==> src/rtl/score_capture.sv <==
// Receiver for the scoreboard controller's display buses: snapshots the six
// 7-segment digits on each rising edge of done, decodes them, and scores the result.
module score_capture #(
  parameter logic [9:0] THRESHOLD = 10'd40,
  parameter logic [9:0] HS_INIT   = 10'd0
) (
  input  logic       clk,
  input  logic       rst_n,
  input  logic       done,
  input  logic [6:0] seg7_points_2,
  input  logic [6:0] seg7_points_1,
  input  logic [6:0] seg7_points_0,
  input  logic [6:0] seg7_timer_1,
  input  logic [6:0] seg7_timer_0,
  input  logic [6:0] seg7_level,
  input  logic       clr_high,
  output logic       busy,
  output logic       valid,
  output logic [9:0] score_bin,
  output logic [3:0] level_bcd,
  output logic [7:0] time_bcd,
  output logic       pass,
  output logic       new_high,
  output logic [9:0] high_score,
  output logic       decode_err
);

  typedef enum logic [2:0] {IDLE, DECODE, CONV, CMP, REPORT} state_t;

  state_t     state;
  logic       done_q;
  logic       armed;
  logic       err;
  logic [2:0] cnt;
  logic [6:0] snap [0:5];
  logic [3:0] dig  [0:5];
  logic [9:0] acc;
  logic [4:0] dec;
  logic [3:0] conv_dig;
  logic       rise;

  // Returns {illegal, digit}; illegal codes decode to digit 0.
  function automatic logic [4:0] seg_decode(input logic [6:0] s);
    case (s)
      7'b0111111: seg_decode = {1'b0, 4'd0};
      7'b0000110: seg_decode = {1'b0, 4'd1};
      7'b1011011: seg_decode = {1'b0, 4'd2};
      7'b1001111: seg_decode = {1'b0, 4'd3};
      7'b1100110: seg_decode = {1'b0, 4'd4};
      7'b1101101: seg_decode = {1'b0, 4'd5};
      7'b1111100: seg_decode = {1'b0, 4'd6};
      7'b0000111: seg_decode = {1'b0, 4'd7};
      7'b1111111: seg_decode = {1'b0, 4'd8};
      7'b1100111: seg_decode = {1'b0, 4'd9};
      default:    seg_decode = {1'b1, 4'd0};
    endcase
  endfunction

  // armed blocks the first cycle after reset so a done already held high is not seen as a rise
  assign rise     = done & ~done_q & armed;
  assign dec      = seg_decode(snap[cnt]);
  assign conv_dig = (cnt == 3'd0) ? dig[0] : (cnt == 3'd1) ? dig[1] : dig[2];

  always_ff @(posedge clk or negedge rst_n) begin
    if (!rst_n) begin
      state      <= IDLE;
      done_q     <= 1'b0;
      armed      <= 1'b0;
      err        <= 1'b0;
      cnt        <= 3'd0;
      acc        <= 10'd0;
      busy       <= 1'b0;
      valid      <= 1'b0;
      score_bin  <= 10'd0;
      level_bcd  <= 4'd0;
      time_bcd   <= 8'd0;
      pass       <= 1'b0;
      new_high   <= 1'b0;
      high_score <= HS_INIT;
      decode_err <= 1'b0;
      for (int i = 0; i < 6; i++) begin
        snap[i] <= 7'd0;
        dig[i]  <= 4'd0;
      end
    end else begin
      done_q <= done;
      armed  <= 1'b1;
      valid  <= 1'b0;
      case (state)
        IDLE: begin
          if (rise) begin
            snap[0] <= seg7_points_2;
            snap[1] <= seg7_points_1;
            snap[2] <= seg7_points_0;
            snap[3] <= seg7_timer_1;
            snap[4] <= seg7_timer_0;
            snap[5] <= seg7_level;
            err     <= 1'b0;
            cnt     <= 3'd0;
            busy    <= 1'b1;
            state   <= DECODE;
          end
        end
        DECODE: begin
          dig[cnt] <= dec[3:0];
          if (dec[4]) err <= 1'b1;
          if (cnt == 3'd5) begin
            cnt   <= 3'd0;
            state <= CONV;
          end else begin
            cnt <= cnt + 3'd1;
          end
        end
        CONV: begin
          if (cnt == 3'd0) acc <= {6'd0, conv_dig};
          else             acc <= acc * 10'd10 + {6'd0, conv_dig};
          if (cnt == 3'd2) begin
            cnt   <= 3'd0;
            state <= CMP;
          end else begin
            cnt <= cnt + 3'd1;
          end
        end
        CMP: begin
          if (err) begin
            score_bin <= 10'd0;
            pass      <= 1'b0;
            new_high  <= 1'b0;
          end else begin
            score_bin <= acc;
            pass      <= (acc >= THRESHOLD);
            new_high  <= (acc > high_score);
            if (acc > high_score) high_score <= acc;
          end
          level_bcd  <= dig[5];
          time_bcd   <= {dig[3], dig[4]};
          decode_err <= err;
          valid      <= 1'b1;
          state      <= REPORT;
        end
        REPORT: begin
          busy  <= 1'b0;
          state <= IDLE;
        end
        default: begin
          busy  <= 1'b0;
          state <= IDLE;
        end
      endcase
      // Placed last so a clear overrides a same-cycle high-score update
      if (clr_high) high_score <= HS_INIT;
    end
  end

endmodule
==> config.mk <==
export PLATFORM = ihp-sg13g2
export DESIGN_NAME = score_capture
export DESIGN_NICKNAME = d
export VERILOG_FILES = /design/src/rtl/score_capture.sv
export SDC_FILE = /design/constraint.sdc
export NUM_CORES = 1
export LEC_CHECK = 0
export ABC_AREA = 1
export BUFFER_PORTS_ARGS = -buffer_cell sg13g2_buf_2
export CORE_MARGIN = 20
export CORE_UTILIZATION = 53
export CTS_BUF_LIST = sg13g2_buf_8
export CTS_CLUSTER_DIAMETER = 150
export DETAILED_ROUTE_END_ITERATION = 12
export HOLD_SLACK_MARGIN = 0.15
export PLACE_DENSITY_LB_ADDON = 0.05
export SETUP_SLACK_MARGIN = 0.3
export SYNTH_ARGS = -nofsm -noshare
export SYNTH_HDL_FRONTEND = slang
export SYNTH_SLANG_ARGS = --single-unit
export TNS_END_PERCENT = 5
==> constraint.sdc <==
create_clock -name clk -period 1.75 [get_ports clk]
set_clock_uncertainty 0.2 [all_clocks]
set_input_delay 0.0875 -clock clk [delete_from_list [all_inputs] [get_ports clk]]
set_output_delay 0.0875 -clock clk [all_outputs]
set_load 0.01 [all_outputs]
==> summary.md, run 1 <==
| Metric | Value |
|---|---|
| Slew Viols, Final | `0` |
| Initial antenna violation count | `0` |
| Final setup margin | `-0.203 ns` |
| Routed length on Metal4 | `1.75 mm` |
| Post-Syn Area per Cell | `16.8 um2` |
| DR iter-0 viols | `353` |
| Insertion delay to the later sink of the worst-skew pair | `0.30 ns` |
| Post-layout min period | `1.95 ns` |
| H-Tree Depth | `5` |
| RSZ-0062 raised after global routing | `true` |
| WL/cell | `25.9 um` |
| Antenna fix cells | `0` |
| Vias in the first global route | `6287` |
| Synthesized area | `11000 um2` |
| Cells after Synth | `656` |
| Distinct cell type count after synthesis | `35` |
| Total Routed Length | `27.8 mm` |
| Worst-Margin Slew | `0.367 ns` |
| Tapcells | `0` |
| Lkg Pwr | `388 nW` |
| CTS tree | `built` |
| PortBufs | `82` |
| Clk sinks | `122` |
| Highest clock rate | `512 MHz` |
| Pin count of the biggest net entering global routing | `17` |
| Core ar. | `20100 um2` |
| Final core occ | `83.5%` |
| Post-DR vias/cell | `5.70` |
| Syn_nets | `702` |
| Worst EP arrival | `1.92 ns` |
| Via total after detailed routing | `6115` |
| CTS max path bufs | `3` |
| Final Setup Violations | `31` |
| Ys Warns | `1` |
| RePlAce Congestion | `0.521` |
| R2r setup slk | `-0.20 ns` |
| Critical Path Source Type | `flop` |
| Number of nets in the layout | `1115` |
| IO Pins | `83` |
| Failing checks | `fanout limit, setup timing` |
| Slew margin rel. | `85.3%` |
| Non-filler instance count after layout | `1073` |
| # rows | `37` |
| Clk Tree Root Cell | `buf_8` |
| Max-fanout violation count | `1` |
| Max Cap Viol | `0` |
| Chip Height | `184 um` |
| Drt drc | `0` |
| Synth Flop Type | `dfrbpq_1` |
| Max Fanout on Critical Path | `6` |
| Dpl cell area | `12300 um2` |
| First-pass GRT wire length | `43.1 mm` |
| Most common cell after layout, fill and taps aside | `dlygate4sd3_1` |
| Synthesis-to-finish area growth | `52.4%` |
| Final setup TNS | `-3.91 ns` |
| Gr ovfl total | `0` |
| Post-route ant nets | `0` |
| Post-detail-place hpwl | `16.2 mm` |
| Type of the worst min-delay path | `reg2reg` |
| Peak VDD IR | `20100 uV` |
| DP Worst Slack | `-0.173 ns` |
| Final worst-path cycle share | `112%` |
| Cell Pwr Density | `816 nW/um2` |
| Hold Vio Cnt, Final | `0` |
| Status | `complete, but fails checks` |
| Die ar. | `33900 um2` |
| CTS buffer count | `49` |
| Data required, critical path | `1.71 ns` |
| First-pass DRT Iterations | `4` |
| CP Capture Type | `flop` |
| Total power | `13.7 mW` |
| Synthesis-stage register bit count | `122` |
| Placed cell count | `819` |
| GRT Overall Usage | `11.1%` |
| Final Instance Area | `16800 um2` |
| Wl on Metal2 | `15.1 mm` |
| Die width | `184 um` |
| Most frequent cells in the layout | `dlygate4sd3_1 (178), dfrbpq_1 (115), buf_1 (108), buf_2 (98), inv_1 (80)` |
| Hold Slack | `0.144 ns` |
| Share of layout cells above drive strength 1 | `21.2%` |
| DR WL Metal3 | `11.0 mm` |
| Part of the Yosys area used for sequential elements | `54.4%` |
| Starting Density | `54.8%` |
| Clk pin slew, worst setup/hold paths | `0.03 ns` |
| Worst Path Class, Setup | `reg2reg` |
==> Yosys cell counts, drive strengths merged, types with 11 or more instances <==
cell type | number | area [um2]
mux2 | 40 | 726
nand2 | 91 | 697
nand2b | 13 | 118
a21oi | 36 | 332
nor2 | 52 | 406
a22oi | 15 | 163
nor3 | 12 | 145
xnor2 | 11 | 160
nand3 | 33 | 299
buf | 32 | 339
inv | 88 | 523
dfrbpq | 122 | 5980
o21ai | 72 | 653
==> registers in the layout, summed over array words and instances (netlist names) <==
name	cells
err	1
high_score	10
busy	1
armed	1
state	3
time_bcd	8
valid	1
level_bcd	4
acc	10
decode_err	1
cnt	3
done_q	1
snap	42
dig	24
new_high	1
pass	1
score_bin	10
==> final timing paths <==
| kind | start | to | cells after the start |
|---|---|---|---|
| min | snap[3] | snap[3] | 1 |
| min reg2reg | snap[3] | snap[3] | 1 |
| max | cnt[0] | dig[4] | 15 |
| max in group asynchronous | rst_n | snap[32] | 4 |
| min in group asynchronous | rst_n | snap[11] | 3 |
| max reg2reg | cnt[0] | dig[4] | 15 |
==> report_power, final <==
part	total, mW	internal, mW	switching, mW
sequential	5.65	5.21	0.442
combinational	4.98	2.60	2.38
clock	3.05	2.05	0.993
==> metal layers <==
metal / vias up / global-route usage (%) / share of wire [%]
Metal1: 3099 / - / -
Metal3: 208 / 15.3 / 39
Metal4: 0 / 1.08 / 6.3
Metal2: 2808 / 29.8 / 54
Metal5: - / 0 / 0
==> repair_timing <==
action	in CTS	in global routing
pin swaps	11	26
hold buffers	178	0
hold endpoints to repair	137	0
setup endpoints to repair	46	76
setup buffers	10	11
gates resized for setup	21	32
==> worst max-delay path: stages, from the launching register on <==
cell	delay [ns]
dfrbpq_2	0.22
inv_4	0.03
nor2_2	0.03
buf_8	0.09
buf_8	0.08
nand2_2	0.03
nand4_1	0.16
a22oi_1	0.23
nand2b_1	0.15
nor2_2	0.06
nand2_2	0.04
buf_1	0.07
nand2b_1	0.08
nor3_2	0.13
buf_2	0.15
a21oi_2	0.06
==> kinds of logic after synthesis <==
kind of cell           share of synthesized area, %
AND/OR/NAND/NOR                                17.7
AO/OA/AOI/OAI                                  10.9
flip-flops                                     54.4
buffers and inverters                          7.84
multiplexers                                   6.60
XOR/XNOR                                       2.51
other                                        0.0660
==> area by class of cell <==
cell class                 count  area (um2)
fill                         676        3310
multi-input combinational    413        4260
timing repair buffer         394        4790
inverter                      88         533
sequential                   122        5990
clock inverter                 6        32.7
tie                            1        7.26
clock buffer                  49        1160
(Power assumes the default switching activity.)
==> inputs of run 2 (changes only) <==
CELL_PAD_IN_SITES_DETAIL_PLACEMENT = 2   (was not set)
CELL_PAD_IN_SITES_GLOBAL_PLACEMENT = 2   (was not set)
CORE_UTILIZATION = 36   (was 53)
==> summary.md, run 2 (synthesized netlist as in run 1, its figures left out) <==
| Metric | Value |
|---|---|
| First-pass GRT wire length | `51.1 mm (+18%)` |
| Share of layout cells above drive strength 1 | `23.8% (+2.6 points)` |
| Number of nets in the layout | `1104 (-0.99%)` |
| DP Worst Slack | `-0.237 ns (-0.0635 ns)` |
| DR iter-0 viols | `266 (-25%)` |
| Final Instance Area | `16900 um2 (+0.97%)` |
| Via total after detailed routing | `6116 (+0.016%)` |
| Wl on Metal2 | `19.9 mm (+32%)` |
| Vias in the first global route | `6731 (+7.1%)` |
| CTS max path bufs | `3 (unchanged)` |
| CTS buffer count | `49 (unchanged)` |
| Net Sw Frac | `29.3% (+1.4 points)` |
| Worst-Margin Slew | `0.290 ns (-0.0771 ns)` |
| Lkg Pwr | `935 nW (+140%)` |
| Failing checks | `fanout limit, setup timing` |
| Number of flip-flops in the largest register | `42 (unchanged)` |
| IO Pins | `83 (unchanged)` |
| Worst Path Class, Setup | `reg2reg` |
| CP max stage delay | `0.27 ns (+0.04 ns)` |
| Post-layout min period | `2.05 ns (+0.0988 ns)` |
| Post-route ant nets | `0 (unchanged)` |
| Switching power | `4.12 mW (+8.0%)` |
| Status | `complete, but fails checks` |
| Final core occ | `57.1% (-26 points)` |
| Delay-heaviest family, CP | `simple AND/OR/NAND/NOR gates` |
| Type of the worst min-delay path | `reg2reg` |
| Clk Tree Root Cell | `buf_8` |
| First-pass DRT Iterations | `4 (unchanged)` |
| Pin count of the biggest net entering global routing | `17 (unchanged)` |
| Final worst-path cycle share | `117% (+5.6 points)` |
| Slew margin rel. | `88.4% (+3.1 points)` |
| Crit-path slowest cell | `nand4_1` |
| Most common cell after layout, fill and taps aside | `dlygate4sd3_1` |
| CP Capture Type | `flop` |
| Highest clock rate | `487 MHz (-4.8%)` |
| Cell Pwr Density | `831 nW/um2 (+1.9%)` |
| Share of power burned in registers | `40.3% (-1.0 points)` |
| Top Registers | `snap x42, dig x24` |
| Final setup margin | `-0.302 ns (-0.0988 ns)` |
| Die ar. | `46100 um2 (+36%)` |
| Drt drc | `0 (unchanged)` |
| CP cell instances | `nor2_2 -> buf_8 -> o21ai_1 -> nand4_1 -> a22oi_1 -> inv_1 -> nor3_2 -> nor2b_2 -> buf_2 -> nor3_2 -> buf_8 -> a21oi_2` |
| Top reg by flops | `snap` |
| CTS tree | `built` |
| RePlAce Congestion | `0.537 (+3.2%)` |
| Tapcells | `0 (unchanged)` |
| GRT Overall Usage | `9.78% (-1.3 points)` |
| Die width | `215 um (+17%)` |
| Clock network fraction of design power | `22.2% (about the same)` |
| Data required, critical path | `1.73 ns (+0.02 ns)` |
| Most frequent cells in the layout | `dlygate4sd3_1 (177), dfrbpq_1 (116), buf_2 (99), buf_1 (84), inv_1 (82)` |
| Hold Vio Cnt, Final | `0 (unchanged)` |
| Insertion delay to the later sink of the worst-skew pair | `0.31 ns (about the same)` |
| Clk sinks | `122 (unchanged)` |
| Pint | `9.95 mW (+0.95%)` |
| PortBufs | `82 (unchanged)` |
| Chip Height | `215 um (+17%)` |
| Initial antenna violation count | `0 (unchanged)` |
| RSZ-0062 raised after global routing | `true` |
| Synthesis-to-finish area growth | `53.9%` |
| DR WL Metal3 | `12.8 mm (+16%)` |
| Total Routed Length | `33.5 mm (+20%)` |
| Max-fanout violation count | `1 (unchanged)` |
| # rows | `45 (+22%)` |
| Starting Density | `37.1% (-18 points)` |
| Final Setup Violations | `29 (-6.5%)` |
| Worst EP arrival | `2.03 ns (+0.11 ns)` |
| H-Tree Depth | `5 (unchanged)` |
| Post-DR vias/cell | `5.76 (+1.1%)` |
| Slew Viols, Final | `0 (unchanged)` |
| Routed length on Metal4 | `748 um (-57%)` |
| Max Fanout on Critical Path | `7 (+1)` |
| Antenna fix cells | `0 (unchanged)` |
| WL/cell | `31.5 um (+22%)` |
| Critical Path Source Type | `flop` |
| Dpl cell area | `12400 um2 (+0.83%)` |
| Max Cap Viol | `0 (unchanged)` |
| Core ar. | `29600 um2 (+48%)` |
| Peak VDD IR | `13100 uV (-35%)` |
| Gr ovfl total | `0 (unchanged)` |
| Clk pin slew, worst setup/hold paths | `0.03 ns (about the same)` |
| Combinational share of power | `37.5% (+1.1 points)` |
| Post-detail-place hpwl | `19.1 mm (+18%)` |
| Buf/Inv on CP | `4 (-1)` |
-- run 2: cell count changes in the layout (fill, tap and decap cells not counted), sizes merged --
cell         delta
buf            -10
dlygate4sd3     -1
-- run 2: per-layer routing --
layer | track usage [%] | vias to the layer above | part of all wire, %
Metal1 | - | 3060 | -
Metal2 | 27.1 | 2961 | 60
Metal3 | 13.4 | 95 | 38
Metal4 | 0.174 | 0 | 2.2
Metal5 | 0 | - | 0
-- run 2: stage by stage --
stage               power, mW  instances  TNS, ns  hold slack (ns)
floorplan                7.96        656        0          -0.0803
global placement         9.21        818    -2.01          -0.0115
detailed placement       9.35        818    -4.59          -0.0104
CTS                      13.6       1056    -3.23            0.146
global route             14.8       1062    -10.0            0.151
finish                   14.1       1062    -7.20            0.148
-- run 2: path summary, 6_finish.rpt --
kind                        start        to  slack (ns)  depth (start not counted)
min                        acc[4]    acc[4]        0.15                          2
max in group asynchronous   rst_n   dig[19]        0.57                          4
min in group asynchronous   rst_n  snap[10]        0.24                          2
min reg2reg                acc[4]    acc[4]        0.15                          2
max                        cnt[0]    dig[4]       -0.30                         12
max reg2reg                cnt[0]    dig[4]       -0.30                         12
-- run 2: worst register-to-register path, stage by stage, from the launching register on --
cell and delay, ns:
dfrbpq_2 0.22, nor2_2 0.08, buf_8 0.09, o21ai_1 0.05
nand4_1 0.27, a22oi_1 0.23, inv_1 0.10, nor3_2 0.20
nor2b_2 0.19, buf_2 0.11, nor3_2 0.04, buf_8 0.09
a21oi_2 0.06
-- run 2: final cells by class --
cell class,instances,area (um2)
Fill cell,1736,12700
Tie cell,1,7.26
Multi-Input combinational cell,413,4310
Timing Repair Buffer,383,4900
Inverter,88,533
Clock buffer,49,1160
Sequential cell,122,5990
Clock inverter,6,32.7
-- run 2: power groups by stage --
stage / registers [mW] / logic [mW] / clock network, mW
3_5_place_dp: 5.69 / 3.66 / 0
4_1_cts: 5.61 / 4.89 / 3.08
5_1_grt: 5.75 / 5.75 / 3.29
2_1_floorplan: 5.50 / 2.47 / 0
3_3_place_gp: 5.68 / 3.53 / 0
6_report: 5.67 / 5.28 / 3.12
-- run 2: what timing repair did --
item | 4_1_cts | 5_1_grt
cloned | 0 | 0
endpoints found under the setup margin | 60 | 87
resized for setup | 40 | 40
endpoints found under the hold margin | 139 | 0
pin swaps | 19 | 24
hold buffers | 177 | 0
setup buffers | 6 | 6
==> inputs of run 3 (changes only) <==
==> constraint.sdc (replaced) <==
create_clock -name clk -period 1.75 [get_ports clk]
set_clock_uncertainty 0.2 [all_clocks]
set_input_delay 0.2625 -clock clk [delete_from_list [all_inputs] [get_ports clk]]
set_output_delay 0.2625 -clock clk [all_outputs]
set_load 0.01 [all_outputs]
==> summary.md, run 3 (synthesized netlist as in run 1, its figures left out) <==
| Metric | Value |
|---|---|
| Worst EP arrival | `1.88 ns (-0.15 ns)` |
| Final worst-path cycle share | `110% (-7.7 points)` |
| Multi-input gate area | `4290 um2 (-0.46%)` |
| Slew Viols, Final | `0 (unchanged)` |
| First-pass DRT Iterations | `4 (unchanged)` |
| Clk Tree Root Cell | `buf_8` |
| RePlAce Congestion | `0.537 (about the same)` |
| Post-route ant nets | `0 (unchanged)` |
| Pin count of the biggest net entering global routing | `17 (unchanged)` |
| Starting Density | `37.1% (unchanged)` |
| DP Worst Slack | `-0.179 ns (+0.0576 ns)` |
| Die width | `215 um (unchanged)` |
| Insertion delay to the later sink of the worst-skew pair | `0.30 ns (about the same)` |
| Most frequent cells in the layout | `dlygate4sd3_1 (138), dfrbpq_1 (116), buf_2 (102), buf_1 (95), inv_1 (83)` |
| H-Tree Depth | `5 (unchanged)` |
| DR iter-0 viols | `298 (+12%)` |
| IO Pins | `83 (unchanged)` |
| Worst Path Class, Setup | `reg2reg` |
| Clk sinks | `122 (unchanged)` |
| Highest clock rate | `522 MHz (+7.0%)` |
| Slew margin rel. | `88.7% (+0.32 points)` |
| CTS max path bufs | `3 (unchanged)` |
| Non-filler instance count after layout | `1033 (-2.7%)` |
| Max-fanout violation count | `1 (unchanged)` |
| Data required, critical path | `1.71 ns (-0.02 ns)` |
| Max Fanout on Critical Path | `8 (+1)` |
| Post-DR vias/cell | `5.73 (-0.54%)` |
| Gr ovfl total | `0 (unchanged)` |
| CTS tree | `built` |
| CTS buffer count | `49 (unchanged)` |
| Antenna fix cells | `0 (unchanged)` |
| Final Setup Violations | `29 (unchanged)` |
| Post-detail-place hpwl | `19.6 mm (+3.0%)` |
| Worst-Margin Slew | `0.282 ns (-0.00811 ns)` |
| Dpl cell area | `12400 um2 (+0.50%)` |
| Status | `complete, but fails checks` |
| First-pass GRT wire length | `48.2 mm (-5.7%)` |
| RSZ-0062 raised after global routing | `true` |
| Failing checks | `fanout limit, setup timing` |
| Number of nets in the layout | `1074 (-2.7%)` |
| Hold Vio Cnt, Final | `0 (unchanged)` |
| Initial antenna violation count | `0 (unchanged)` |
| Cell Pwr Density | `855 nW/um2 (+2.9%)` |
| R2R depth | `13 (+1)` |
| Post-layout min period | `1.92 ns (-0.134 ns)` |
| Placed cell count | `825 (+0.86%)` |
| Type of the worst min-delay path | `reg2reg` |
| Total power | `13.9 mW (-1.1%)` |
| Lkg Pwr | `960 nW (+2.7%)` |
| Clk pin slew, worst setup/hold paths | `0.03 ns (about the same)` |
| WHS Path Cells | `2 (unchanged)` |
| Most common cell after layout, fill and taps aside | `dlygate4sd3_1` |
| Share of layout cells above drive strength 1 | `23.6% (-0.20 points)` |
| Final Instance Area | `16300 um2 (-3.9%)` |
| Layout fillers | `1781 (+2.6%)` |
| Area occupied by registers | `5990 um2 (unchanged)` |
| WL/cell | `30.1 um (-4.4%)` |
| Chip Height | `215 um (unchanged)` |
| Tapcells | `0 (unchanged)` |
| Die ar. | `46100 um2 (unchanged)` |
| Total Routed Length | `31.1 mm (-7.0%)` |
| Critical Path Source Type | `flop` |
| # rows | `45 (unchanged)` |
| Drt drc | `0 (unchanged)` |
| Top reg by flops | `snap` |
| Vias in the first global route | `6566 (-2.5%)` |
| Core ar. | `29600 um2 (unchanged)` |
| Synthesis-to-finish area growth | `47.9%` |
| CP Capture Type | `flop` |
| Max Cap Viol | `0 (unchanged)` |
| Number of flip-flops in the largest register | `42 (unchanged)` |
| Peak VDD IR | `17600 uV (+35%)` |
| Via total after detailed routing | `5917 (-3.3%)` |
| Final setup margin | `-0.167 ns (+0.134 ns)` |
| GRT Overall Usage | `9.21% (-0.56 points)` |
| Top Registers | `snap x42, dig x24` |
| PortBufs | `82 (unchanged)` |
[run 3: cell types whose count changed in the layout (fill, tap and decap cells not counted), moves of 4 or more]
cell	previous run	this run
nor2_2	17	11
buf_1	84	95
dlygate4sd3_1	177	138
nand2_1	66	70
nand2_2	25	21
buf_8	67	63
nor2_1	35	41
[run 3: path summary, 6_finish.rpt]
path / slack, ns / from / end
worst min register to register: 0.14 / high_score[8] / high_score[8]
worst max register to register: -0.17 / cnt[0] / dig[7]
max in group asynchronous: 0.45 / rst_n / dig[20]
min in group asynchronous: 0.40 / rst_n / dig[4]
worst min-delay path: 0.14 / high_score[8] / high_score[8]
worst max-delay path: -0.17 / cnt[0] / dig[7]
[run 3: critical path, stage by stage (launching register included)]
cell	delay [ns]
dfrbpq_2	0.21
buf_1	0.08
nor2_2	0.17
nand2_1	0.17
nand4_1	0.09
a22oi_1	0.11
nor2_1	0.16
nand2_2	0.11
nor2b_2	0.08
inv_1	0.04
o21ai_1	0.10
buf_4	0.14
nand2_1	0.06
o21ai_1	0.05
[run 3: timing repair]
action | 4_1_cts | 5_1_grt
setup buffers | 9 | 5
hold buffers | 138 | 0
setup endpoints to repair | 62 | 102
endpoints found under the hold margin | 107 | 0
pin swaps | 19 | 16
resized for setup | 31 | 25
[run 3: power by group]
group / switching, mW / internal [mW] / total, mW
logic: 2.48 / 2.69 / 5.17
registers: 0.457 / 5.20 / 5.66
clock network: 1.03 / 2.06 / 3.09
[run 3: metal layers]
metal	track usage (%)	routed length, um	vias up
Metal5	0	50	-
Metal4	0.174	473	2
Metal3	12.7	12000	82
Metal2	25.4	18600	2828
Metal1	-	-	3005
[run 3: cell type report]
cell class | instances | share of cell area [%]
inverter | 88 | 3.26
clock inverter | 7 | 0.234
clock buffer | 49 | 7.10
multi-input combinational | 413 | 26.4
timing repair buffer | 353 | 26.2
sequential | 122 | 36.8
tie | 1 | 0.0446
[run 3: through the flow]
stage	setup TNS, ns	hold slack, ns	util (%)
2_1_floorplan	0	0.0664	-
3_3_place_gp	-2.16	0.0788	42.0
3_5_place_dp	-4.12	0.0809	42.0
4_1_cts	-3.09	0.150	54.4
5_1_grt	-7.29	0.163	54.9
6_report	-3.66	0.144	54.9
